$ cat config.mk
export PLATFORM = ihp-sg13g2
export DESIGN_NAME = change_dispenser
export DESIGN_NICKNAME = d
export VERILOG_FILES = /design/src/rtl/vend_pkg.sv /design/src/rtl/ack_timer.sv /design/src/rtl/change_dispenser.sv
export SDC_FILE = /design/constraint.sdc
export NUM_CORES = 1
export LEC_CHECK = 0
export ABC_AREA = 0
export BUFFER_PORTS_ARGS = -buffer_cell sg13g2_buf_2
export CAP_MARGIN = 30
export CELL_PAD_IN_SITES_DETAIL_PLACEMENT = 0
export CELL_PAD_IN_SITES_GLOBAL_PLACEMENT = 2
export CORE_MARGIN = 35
export CORE_UTILIZATION = 30
export CTS_CLUSTER_DIAMETER = 200
export DETAILED_ROUTE_END_ITERATION = 16
export PLACE_DENSITY = 0.8
export SYNTH_ARGS = -nofsm -noshare
export SYNTH_HDL_FRONTEND = slang
export SYNTH_SLANG_ARGS = --single-unit
$ cat constraint.sdc
create_clock -name clk -period 1.8 [get_ports clk]
set_input_delay 0.09 -clock clk [delete_from_list [all_inputs] [get_ports clk]]
set_output_delay 0.09 -clock clk [all_outputs]
set_load 0.02 [all_outputs]
$ cat src/rtl/vend_pkg.sv
// ------------------------------------------------------------------
// vend_pkg : shared types and denomination table for the dispenser
// Rev 1.0
// ------------------------------------------------------------------
`default_nettype none

package vend_pkg;

  typedef enum logic [2:0] {
    ST_IDLE     = 3'd0,
    ST_SELECT   = 3'd1,
    ST_EJECT    = 3'd2,
    ST_WAIT_ACK = 3'd3,
    ST_DONE     = 3'd4,
    ST_FAULT    = 3'd5
  } state_t;

  typedef enum logic [1:0] {
    DENOM_RS5  = 2'd0,
    DENOM_RS2  = 2'd1,
    DENOM_RS1  = 2'd2,
    DENOM_NONE = 2'd3
  } denom_t;

  localparam logic [4:0] c_val_rs5 = 5'd5;
  localparam logic [4:0] c_val_rs2 = 5'd2;
  localparam logic [4:0] c_val_rs1 = 5'd1;

  function automatic logic [4:0] denom_value(input denom_t code);
    case (code)
      DENOM_RS5: denom_value = c_val_rs5;
      DENOM_RS2: denom_value = c_val_rs2;
      DENOM_RS1: denom_value = c_val_rs1;
      default:   denom_value = 5'd0;
    endcase
  endfunction

endpackage

`default_nettype wire

$ cat src/rtl/ack_timer.sv
// ------------------------------------------------------------------
// ack_timer : loadable down-counter flagging a missing hopper ack
// Rev 1.0
// ------------------------------------------------------------------
`default_nettype none

module ack_timer #(
  parameter int ACK_TIMEOUT = 15
) (
  input  logic clk,
  input  logic rst,
  input  logic i_load,
  input  logic i_en,
  output logic o_expired
);

  localparam int c_cnt_w = (ACK_TIMEOUT < 2) ? 1 : $clog2(ACK_TIMEOUT);
  localparam logic [c_cnt_w-1:0] c_load_val = c_cnt_w'(ACK_TIMEOUT - 1);
  localparam logic [c_cnt_w-1:0] c_one      = c_cnt_w'(1);

  logic [c_cnt_w-1:0] cnt_q, cnt_d;

  // Loading ACK_TIMEOUT-1 makes the ACK_TIMEOUT-th enabled cycle the expiry cycle.
  always_comb begin
    cnt_d = cnt_q;
    if (i_load) begin
      cnt_d = c_load_val;
    end else if (i_en && (cnt_q != '0)) begin
      cnt_d = cnt_q - c_one;
    end
  end

  always_ff @(posedge clk or negedge rst) begin
    if (!rst) begin
      cnt_q <= '0;
    end else begin
      cnt_q <= cnt_d;
    end
  end

  assign o_expired = i_en && (cnt_q == '0);

endmodule

`default_nettype wire

$ cat src/rtl/change_dispenser.sv
// ------------------------------------------------------------------
// change_dispenser : greedy Rs5/Rs2/Rs1 coin payout controller
// Rev 1.0
// ------------------------------------------------------------------
`default_nettype none

module change_dispenser
  import vend_pkg::*;
#(
  parameter int ACK_TIMEOUT = 15
) (
  input  logic       clk,
  input  logic       rst,
  input  logic       req_valid,
  input  logic [4:0] req_amount,
  output logic       req_ready,
  output logic [1:0] hopper_sel,
  output logic       hopper_eject,
  input  logic       hopper_ack,
  input  logic [2:0] hopper_empty,
  input  logic       fault_clr,
  output logic       busy,
  output logic       done,
  output logic       fault,
  output logic [4:0] remaining
);

  state_t     state_q, state_d;
  denom_t     sel_q, sel_d;
  logic [4:0] remaining_q, remaining_d;
  logic       done_q, done_d;
  denom_t     pick;
  logic [4:0] rem_after;
  logic       ack_expired;

  ack_timer #(
    .ACK_TIMEOUT (ACK_TIMEOUT)
  ) u_ack_timer (
    .clk       (clk),
    .rst       (rst),
    .i_load    (state_q == ST_EJECT),
    .i_en      (state_q == ST_WAIT_ACK),
    .o_expired (ack_expired)
  );

  // Later assignments override earlier ones, so the largest usable coin wins.
  always_comb begin
    pick = DENOM_NONE;
    if (!hopper_empty[2] && (remaining_q >= c_val_rs1)) pick = DENOM_RS1;
    if (!hopper_empty[1] && (remaining_q >= c_val_rs2)) pick = DENOM_RS2;
    if (!hopper_empty[0] && (remaining_q >= c_val_rs5)) pick = DENOM_RS5;
  end

  assign rem_after = remaining_q - denom_value(sel_q);

  always_comb begin
    state_d     = state_q;
    sel_d       = sel_q;
    remaining_d = remaining_q;
    done_d      = 1'b0;
    case (state_q)
      ST_IDLE: begin
        if (req_valid) begin
          remaining_d = req_amount;
          state_d     = (req_amount == 5'd0) ? ST_DONE : ST_SELECT;
        end
      end
      ST_SELECT: begin
        if (pick == DENOM_NONE) begin
          state_d = ST_FAULT;
        end else begin
          sel_d   = pick;
          state_d = ST_EJECT;
        end
      end
      ST_EJECT: state_d = ST_WAIT_ACK;
      ST_WAIT_ACK: begin
        // A late ack landing on the expiry cycle still counts.
        if (hopper_ack) begin
          remaining_d = rem_after;
          state_d     = (rem_after == 5'd0) ? ST_DONE : ST_SELECT;
        end else if (ack_expired) begin
          state_d = ST_FAULT;
        end
      end
      ST_DONE: begin
        done_d  = 1'b1;
        state_d = ST_IDLE;
      end
      ST_FAULT: begin
        if (fault_clr) state_d = ST_IDLE;
      end
      default: state_d = ST_IDLE;
    endcase
  end

  always_ff @(posedge clk or negedge rst) begin
    if (!rst) begin
      state_q     <= ST_IDLE;
      sel_q       <= DENOM_RS5;
      remaining_q <= 5'd0;
      done_q      <= 1'b0;
    end else begin
      state_q     <= state_d;
      sel_q       <= sel_d;
      remaining_q <= remaining_d;
      done_q      <= done_d;
    end
  end

  assign req_ready    = (state_q == ST_IDLE);
  assign busy         = (state_q != ST_IDLE);
  assign hopper_eject = (state_q == ST_EJECT);
  assign fault        = (state_q == ST_FAULT);
  assign hopper_sel   = sel_q;
  assign done         = done_q;
  assign remaining    = remaining_q;

endmodule

`default_nettype wire

==> reports/qor.txt, run 1 <==
status: completed
largest net degree at the start of global routing: 9
Metal3 Wirelength: 1977 um
clk root buf: buf_4
core area: 0.005988 mm2
FMAX: 0.6871 GHz
total die area: 0.02238 mm2
Tapcell Cnt: 0
most common cell in the netlist: o21ai_1
postcts setup bufs: 0
grt Metal2 use: 7.051%
CTS tree: built
Rows: 20
initial core utilization: 31.76%
crit end category: flip-flop
wire length on Metal2: 2498 um
vias post-DR: 1027
Final ANT Viol Nets: 0
relative slew slack: 81.05%
Layout area overhead: 13.65%
type of origin of the critical path: flip-flop
antenna violations before repair: 0
post-DP HPWL: 3729 um
share of layout cells above drive strength 1: 18.71%
synthesized cell area: 0.001901 mm2
CTS H-tree depth: 2
end of the critical path: state_q[2]$_DFFE_PN0P_
Finish-stage setup viols: 0
worst ir drop on vdd: 4.498 mV
setup ws final: 0.3447 ns
Routed WL per cell: 26.38 um
CP max FO: 7
CP bufs+invs: 1
crit path DAT: 1.51 ns
busiest grt layer: Metal2
clock tree buffer depth: 2
CP peak stage delay: 0.42 ns
fin crit share: 80.85%
Min-Delay Path Class: in -> async
I/O Buffers: 24
sequential share of the synthesized area: 38.65%
Seq pwr share: 44.4%
Setup Skew: 0.004248 ns
top-area cell type share of the netlist area: 38.65%
#FFs+latches synth: 15
Die Height: 149.6 um
1st-iter DRT viols: 42
critical path cell sequence: buf_1 > nor2_2 > a221oi_1 > xor2_1 > nand3_1 > a21oi_1
RSZ-0062 raised after global routing: no
syn avg cell area: 13.78 um2
sw power: 0.0006493 W
Worst-Skew Late Latency: 0.18 ns
CTS buffer count: 5
GR Layer Usage Metal4: 0%
total track usage: 2.809%
routability cong.: 0.5065
Static Leak: 243.3 nW
routed wire length: 4511 um
Synth area leader: dfrbpq_1
Critical path origin: remaining[0]$_DFFE_PN0P_
vias per cell: 6.006
grt total ovfl: 0
DRC: 0
Comb pwr share: 44.7%
reg2reg start: remaining[0]$_DFFE_PN0P_
worst slew pin tran: 0.4752 ns
Net Sw Frac: 38.27%
WP depth: 6
max-fanout violation count: 0
slowest CP cell: a221oi_1
Post-Syn Nets: 151
most frequent cells after synthesis: o21ai_1, a21oi_1, dfrbpq_1
total number of yosys warnings: 1
clock slew at reported path FFs: 0.04 ns
CTS resizes: 0
Worst R2R Path Depth: 6
pwr/cell area: 785.2 mW/mm2
First-pass DRT Iterations: 4
grt Metal3 use: 4.456%
# Max-Cap Violations: 0
ys flop type: dfrbpq_1
post-synthesis instance total: 138
Clk pwr share: 10.8%
Final Max Tran Viols: 0
reg2reg setup slack: 0.34 ns
kind of critical path: reg -> reg
Layout Nets: 185
Synth area leaders: dfrbpq_1, o21ai_1, a21oi_1, nor2_1, nor2b_1
CTS sink cnt: 15
delay-heaviest family, CP: compound AO/OA/AOI/OAI gates
Int Power: 0.001047 W
fin crit period: 1.455 ns
Synth cell types: 26
IO Count: 25
vias in the first global route: 1074
WP data required: 1.85 ns
RR Endpoint: state_q[2]$_DFFE_PN0P_
die width: 149.6 um
n_diodes: 0
endpoints failing hold: 0
Post-Place Worst Slack: 0.4101 ns
# hold bufs at CTS: 0
Metal4 WL: 35 um
final setup TNS: 0 ns
first-pass GRT wire length: 6912 um
[power groups by stage]
stage / clock [W] / sequential [W] / combinational, W
3_3_place_gp: 0 / 0.000755 / 0.000758
6_report: 0.000184 / 0.000754 / 0.000759
4_1_cts: 0.000188 / 0.000753 / 0.000770
3_5_place_dp: 0 / 0.000756 / 0.000768
2_1_floorplan: 0 / 0.000789 / 0.000534
5_1_grt: 0.000202 / 0.000769 / 0.000853
[how the worst min path moves through the flow]
stage | to | from | slack, ns
4_1_cts | state_q[0]$_DFFE_PN0P_ | req_valid | 0.15
3_3_place_gp | state_q[1]$_DFFE_PN0P_ | state_q[2]$_DFFE_PN0P_ | 0.31
2_1_floorplan | done$_DFF_PN0_ | rst | 0.19
6_report | u_ack_timer.cnt_q[0]$_DFFE_PN0P_ | rst | 0.16
5_1_grt | hopper_sel[0]$_DFFE_PN0P_ | hopper_empty[1] | 0.15
3_5_place_dp | state_q[1]$_DFFE_PN0P_ | state_q[2]$_DFFE_PN0P_ | 0.32
[layout make-up]
class / count / area, um2
Fill cell: 418 / 3827
Multi-Input combinational cell: 106 / 1003
Sequential cell: 15 / 734.8
Timing Repair Buffer: 33 / 284.9
Clock buffer: 5 / 72.58
Inverter: 11 / 59.88
Clock inverter: 1 / 5.443
[cells by family after synthesis]
| kind of cell | Yosys count | share of synthesized area [%] |
|---|---|---|
| buf+inv | 17 | 8.589 |
| mux | 1 | 0.9543 |
| flops | 15 | 38.65 |
| compound gates | 45 | 23.18 |
| xor+xnor | 2 | 1.527 |
| simple gates | 58 | 27.10 |
[cells in the final DEF (no fill, tap or decap), types with 2 or more instances in the layout]
cell,instances
a22oi_1,5
dfrbpq_1,15
a21oi_1,16
nand2b_1,4
and2_1,3
buf_1,8
a21o_1,2
nor3_1,8
nor4_1,3
a221oi_1,3
buf_4,5
o21ai_1,19
nand2_1,7
inv_1,12
or2_1,2
xor2_1,2
nand3_1,4
nor2b_1,8
nor2_1,14
buf_2,25
[stage by stage]
step | cells | hold slack [ns] | utilization (%) | total power (W) | instance area [um2]
2_1_floorplan | 138 | 0.1870 | - | 0.001323 | 1901
3_3_place_gp | 165 | 0.3114 | 34.79 | 0.001513 | 2083
3_5_place_dp | 165 | 0.3219 | 34.79 | 0.001524 | 2083
4_1_cts | 171 | 0.1459 | 36.09 | 0.001711 | 2161
5_1_grt | 171 | 0.1533 | 36.09 | 0.001824 | 2161
6_report | 171 | 0.1569 | 36.09 | 0.001697 | 2161
[flip-flops by register name (all words and copies together) (netlist names)]
register / count
remaining: 5
u_ack_timer.cnt_q: 4
state_q: 3
hopper_sel: 2
done: 1
[routing by layer]
layer   vias to the layer above  part of all wire (%)
Metal2                      450                    55
Metal1                      565                     -
Metal5                        -                     0
Metal3                       12                    44
Metal4                        0                  0.78
(Power assumes the default switching activity.)
==> run 2, diff against run 1 <==
==> constraint.sdc (replaced) <==
create_clock -name clk -period 1.4 [get_ports clk]
set_input_delay 0.07 -clock clk [delete_from_list [all_inputs] [get_ports clk]]
set_output_delay 0.07 -clock clk [all_outputs]
set_load 0.02 [all_outputs]
==> reports/qor.txt, run 2 (synthesized netlist as in run 1, its figures left out) <==
status: completed
Layout Nets: 188 (+1.6%)
pwr/cell area: 1004 mW/mm2 (+28%)
CTS sink cnt: 15 (unchanged)
Finish-stage setup viols: 0 (unchanged)
max FFs per register: 5 (unchanged)
busiest grt layer: Metal2
routability cong.: 0.5050 (-0.30%)
Worst R2R Path Depth: 7 (+1)
most frequent cells in the layout: buf_2, o21ai_1, a21oi_1
grt total ovfl: 0 (unchanged)
core area: 0.005988 mm2 (unchanged)
type of origin of the critical path: flip-flop
CP max FO: 8 (+1)
Min-Delay Path Class: in -> async
# Max-Cap Violations: 0 (unchanged)
clock slew at reported path FFs: 0.04 ns (about the same)
endpoints failing hold: 0 (unchanged)
Final ANT Viol Nets: 0 (unchanged)
I/O Buffers: 24 (unchanged)
Tapcell Cnt: 0 (unchanged)
Post-Place Worst Slack: 0.1752 ns (-0.2349 ns)
initial core utilization: 31.76% (unchanged)
routed wire length: 4590 um (+1.8%)
Final Cell Area: 0.002181 mm2 (+0.92%)
worst ir drop on vdd: 7.526 mV (+67%)
grt Metal3 use: 4.456% (unchanged)
Die Height: 149.6 um (unchanged)
first-pass GRT wire length: 6883 um (-0.42%)
vias in the first global route: 1068 (-0.56%)
CTS tree: built
antenna violations before repair: 0 (unchanged)
end of the critical path: remaining[4]$_DFFE_PN0P_
Layout area overhead: 14.69%
CTS H-tree depth: 2 (unchanged)
die width: 149.6 um (unchanged)
max-fanout violation count: 0 (unchanged)
DRC: 0 (unchanged)
Rows: 20 (unchanged)
crit path DAT: 1.29 ns (-0.22 ns)
RR Endpoint: remaining[4]$_DFFE_PN0P_
most common cell after layout, fill and taps aside: buf_2
largest net degree at the start of global routing: 9 (unchanged)
First-pass DRT Iterations: 4 (unchanged)
reg2reg start: state_q[0]$_DFFE_PN0P_
grt Metal2 use: 6.970% (-0.081 points)
1st-iter DRT viols: 37 (-12%)
fin crit period: 1.237 ns (-0.2186 ns)
Final Max Tran Viols: 0 (unchanged)
Routed WL per cell: 26.38 um (about the same)
Critical path origin: state_q[0]$_DFFE_PN0P_
clock tree buffer depth: 2 (unchanged)
GR Layer Usage Metal4: 0% (unchanged)
CTS buffer count: 5 (unchanged)
relative slew slack: 84.81% (+3.8 points)
crit end category: flip-flop
setup ws final: 0.1633 ns (-0.1814 ns)
n_diodes: 0 (unchanged)
WP data required: 1.46 ns (-0.39 ns)
vias per cell: 6.103 (+1.6%)
# hold bufs at CTS: 0 (unchanged)
RSZ-0062 raised after global routing: no
total track usage: 2.791% (-0.018 points)
vias post-DR: 1062 (+3.4%)
clk root buf: buf_4
worst slew pin tran: 0.3808 ns (-0.09440 ns)
IO Count: 25 (unchanged)
CTS resizes: 0 (unchanged)
post-DP HPWL: 3783 um (+1.4%)
fin crit share: 88.34% (+7.5 points)
postcts setup bufs: 0 (unchanged)
Worst-Skew Late Latency: 0.18 ns (about the same)
share of layout cells above drive strength 1: 17.82% (-0.90 points)
FMAX: 0.8086 GHz (+18%)
total die area: 0.02238 mm2 (unchanged)
kind of critical path: reg -> reg
Setup Skew: 0.002618 ns (-0.001630 ns)
Static Leak: 241.2 nW (-0.88%)
reg2reg setup slack: 0.16 ns (-0.18 ns)
Area after DPL: 0.002103 mm2 (+0.96%)
final setup TNS: 0 ns (unchanged)
-- run 2: cell count changes in the layout (fill, tap and decap cells not counted), sizes merged --
cell | before | now
buf | 38 | 41
-- run 2: where the power goes --
part	internal [W]	switching [W]
logic	0.000388	0.000571
clock network	0.000133	0.000108
registers	0.000832	0.000157
-- run 2: worst min path at each step --
stage | to | cells after the start
after detailed placement | state_q[2]$_DFFE_PN0P_ | 1
after global placement | state_q[2]$_DFFE_PN0P_ | 1
after global routing | state_q[1]$_DFFE_PN0P_ | 1
after CTS | state_q[1]$_DFFE_PN0P_ | 1
after floorplan | done$_DFF_PN0_ | 0
final | state_q[2]$_DFFE_PN0P_ | 1
-- run 2: per-layer routing --
layer | wire [um] | share of wire, %
Metal5 | 0 | 0
Metal4 | 66 | 1.4
Metal3 | 2002 | 44
Metal2 | 2521 | 55
-- run 2: stage by stage --
stage	cells	total power, W	hold WS, ns	util [%]
global placement	168	0.001962	0.2632	35.12
CTS	174	0.002225	0.06638	36.42
floorplan	138	0.001701	0.1670	-
detailed placement	168	0.001975	0.2603	35.12
finish	174	0.002190	0.07190	36.42
global route	174	0.002362	0.06546	36.42
-- run 2: cell type report --
type                    count  area (um2)
multi-input cells         106        1003
inverters                  11       59.88
clock inverters             1       5.443
flip-flops and latches     15       734.8
fillers                   415        3807
clock buffers               5       72.58
repair buffers             36       304.8
-- run 2: critical path, cell delays in order, from the launching register on --
cell and delay, ns:
dfrbpq_1 0.24, nor2_1 0.15, nand2b_1 0.15, inv_1 0.08
nand2_1 0.06, o21ai_1 0.16, buf_1 0.17, a22oi_1 0.08
==> run 3, diff against run 2 <==
--- a/config.mk
+++ b/config.mk
@@ -11,10 +11,10 @@
 export CELL_PAD_IN_SITES_DETAIL_PLACEMENT = 0
 export CELL_PAD_IN_SITES_GLOBAL_PLACEMENT = 2
 export CORE_MARGIN = 35
-export CORE_UTILIZATION = 30
+export CORE_UTILIZATION = 34
 export CTS_CLUSTER_DIAMETER = 200
 export DETAILED_ROUTE_END_ITERATION = 16
-export PLACE_DENSITY = 0.8
+export PLACE_DENSITY = 0.89
 export SYNTH_ARGS = -nofsm -noshare
 export SYNTH_HDL_FRONTEND = slang
 export SYNTH_SLANG_ARGS = --single-unit
==> reports/qor.txt, run 3 (synthesized netlist as in run 1, its figures left out) <==
status: completed
antenna violations before repair: 0 (unchanged)
first-pass GRT wire length: 6940 um (+0.83%)
First-pass DRT Iterations: 4 (unchanged)
I/O Buffers: 24 (unchanged)
max-fanout violation count: 0 (unchanged)
vias per cell: 6.029 (-1.2%)
worst ir drop on vdd: 3.427 mV (-54%)
Die Height: 144.8 um (-3.2%)
Metal4 WL: 37 um (-44%)
postcts setup bufs: 0 (unchanged)
Final ANT Viol Nets: 0 (unchanged)
kind of critical path: reg -> reg
dpl cells: 168 (unchanged)
WP data required: 1.45 ns (about the same)
die width: 144.8 um (-3.2%)
pwr/cell area: 1009 mW/mm2 (+0.44%)
max FFs per register: 5 (unchanged)
clock slew at reported path FFs: 0.04 ns (about the same)
CTS sink cnt: 15 (unchanged)
Layout area overhead: 14.69% (unchanged)
reg2reg start: state_q[0]$_DFFE_PN0P_
most frequent cells in the layout: buf_2, o21ai_1, a21oi_1
crit path DAT: 1.27 ns (-0.02 ns)
Worst-Skew Late Latency: 0.18 ns (about the same)
most common cell after layout, fill and taps aside: buf_2
IO Count: 25 (unchanged)
Static Leak: 203.6 nW (-16%)
fin cells: 174 (unchanged)
fin crit share: 87.16% (-1.2 points)
# Max-Cap Violations: 0 (unchanged)
Finish-stage setup viols: 0 (unchanged)
grt total ovfl: 0 (unchanged)
CTS H-tree depth: 2 (unchanged)
core area: 0.005343 mm2 (-11%)
Final Max Tran Viols: 0 (unchanged)
total die area: 0.02096 mm2 (-6.4%)
Final Cell Area: 0.002181 mm2 (unchanged)
RSZ-0062 raised after global routing: no
crit end category: flip-flop
FMAX: 0.8195 GHz (+1.3%)
Metal3 Wirelength: 1900 um (-5.1%)
routed wire length: 4530 um (-1.3%)
Setup Skew: 0.002924 ns (+0.0003064 ns)
CTS tree: built
type of origin of the critical path: flip-flop
reg2reg setup slack: 0.18 ns (+0.02 ns)
post-DP HPWL: 3724 um (-1.6%)
clk root buf: buf_4
initial core utilization: 35.59% (+3.8 points)
Critical path origin: state_q[0]$_DFFE_PN0P_
CTS resizes: 0 (unchanged)
Area after DPL: 0.002103 mm2 (unchanged)
# hold bufs at CTS: 0 (unchanged)
CP max FO: 8 (unchanged)
wire length on Metal2: 2592 um (+2.8%)
Routed WL per cell: 26.03 um (-1.3%)
vias post-DR: 1049 (-1.2%)
setup ws final: 0.1797 ns (+0.01639 ns)
Tapcell Cnt: 0 (unchanged)
Worst R2R Path Depth: 8 (+1)
relative slew slack: 90.47% (+5.7 points)
largest net degree at the start of global routing: 9 (unchanged)
Layout Nets: 188 (unchanged)
Post-Place Worst Slack: 0.1903 ns (+0.01513 ns)
worst slew pin tran: 0.2390 ns (-0.1418 ns)
routability cong.: 0.4891 (-3.1%)
post-layout power: 0.002200 W (+0.44%)
Rows: 19 (-5.0%)
1st-iter DRT viols: 61 (+65%)
total track usage: 2.917% (+0.13 points)
endpoints failing hold: 0 (unchanged)
Min-Delay Path Class: in -> async
share of layout cells above drive strength 1: 17.82% (unchanged)
fin crit period: 1.220 ns (-0.01639 ns)
DRC: 0 (unchanged)
vias in the first global route: 1056 (-1.1%)
CTS buffer count: 5 (unchanged)
n_diodes: 0 (unchanged)
final setup TNS: 0 ns (unchanged)
clock tree buffer depth: 2 (unchanged)
-- run 3: cell counts in the layout (fill, tap and decap cells not counted) --
No cell type changed its count.
-- run 3: area by class of cell --
type / instances / area, um2
Clock buffer: 5 / 72.58
Clock inverter: 1 / 5.443
Multi-Input combinational cell: 106 / 1003
Timing Repair Buffer: 36 / 304.8
Fill cell: 358 / 3163
Sequential cell: 15 / 734.8
Inverter: 11 / 59.88
-- run 3: metrics by stage --
step           util, %  hold slack [ns]
4_1_cts          40.81           0.1340
5_1_grt          40.81           0.1378
2_1_floorplan        -           0.1670
3_3_place_gp     39.35           0.3042
6_report         40.81           0.1376
3_5_place_dp     39.35           0.3167
-- run 3: where the power goes --
| group | total, W | internal (W) | switching, W |
|---|---|---|---|
| sequential | 0.00100 | 0.000833 | 0.000169 |
| clock | 0.000233 | 0.000133 | 0.000100 |
| combinational | 0.000965 | 0.000390 | 0.000575 |
| total | 0.00220 | 0.00136 | 0.000844 |
-- run 3: per-layer routing --
layer | share of wire, % | up-vias | global-route usage, %
Metal1 | - | 567 | -
Metal2 | 57 | 469 | 7.636
Metal3 | 42 | 13 | 4.380
Metal4 | 0.82 | 0 | 0
Metal5 | 0 | - | 0
-- run 3: path summary, 6_finish.rpt --
path | to
worst min-delay path | done$_DFF_PN0_
worst max register to register | remaining[4]$_DFFE_PN0P_
worst max-delay path | remaining[4]$_DFFE_PN0P_
max in group asynchronous | remaining[2]$_DFFE_PN0P_
min in group clk | remaining[0]$_DFFE_PN0P_
worst min register to register | state_q[1]$_DFFE_PN0P_
-- run 3: critical path, cell delays in order, from the launching register on --
cell and delay, ns:
dfrbpq_1 0.23, nor2_1 0.15, nand2b_1 0.14, inv_1 0.06, nand2_1 0.07, o21ai_1 0.07
buf_1 0.19, nand2_1 0.08, a22oi_1 0.09
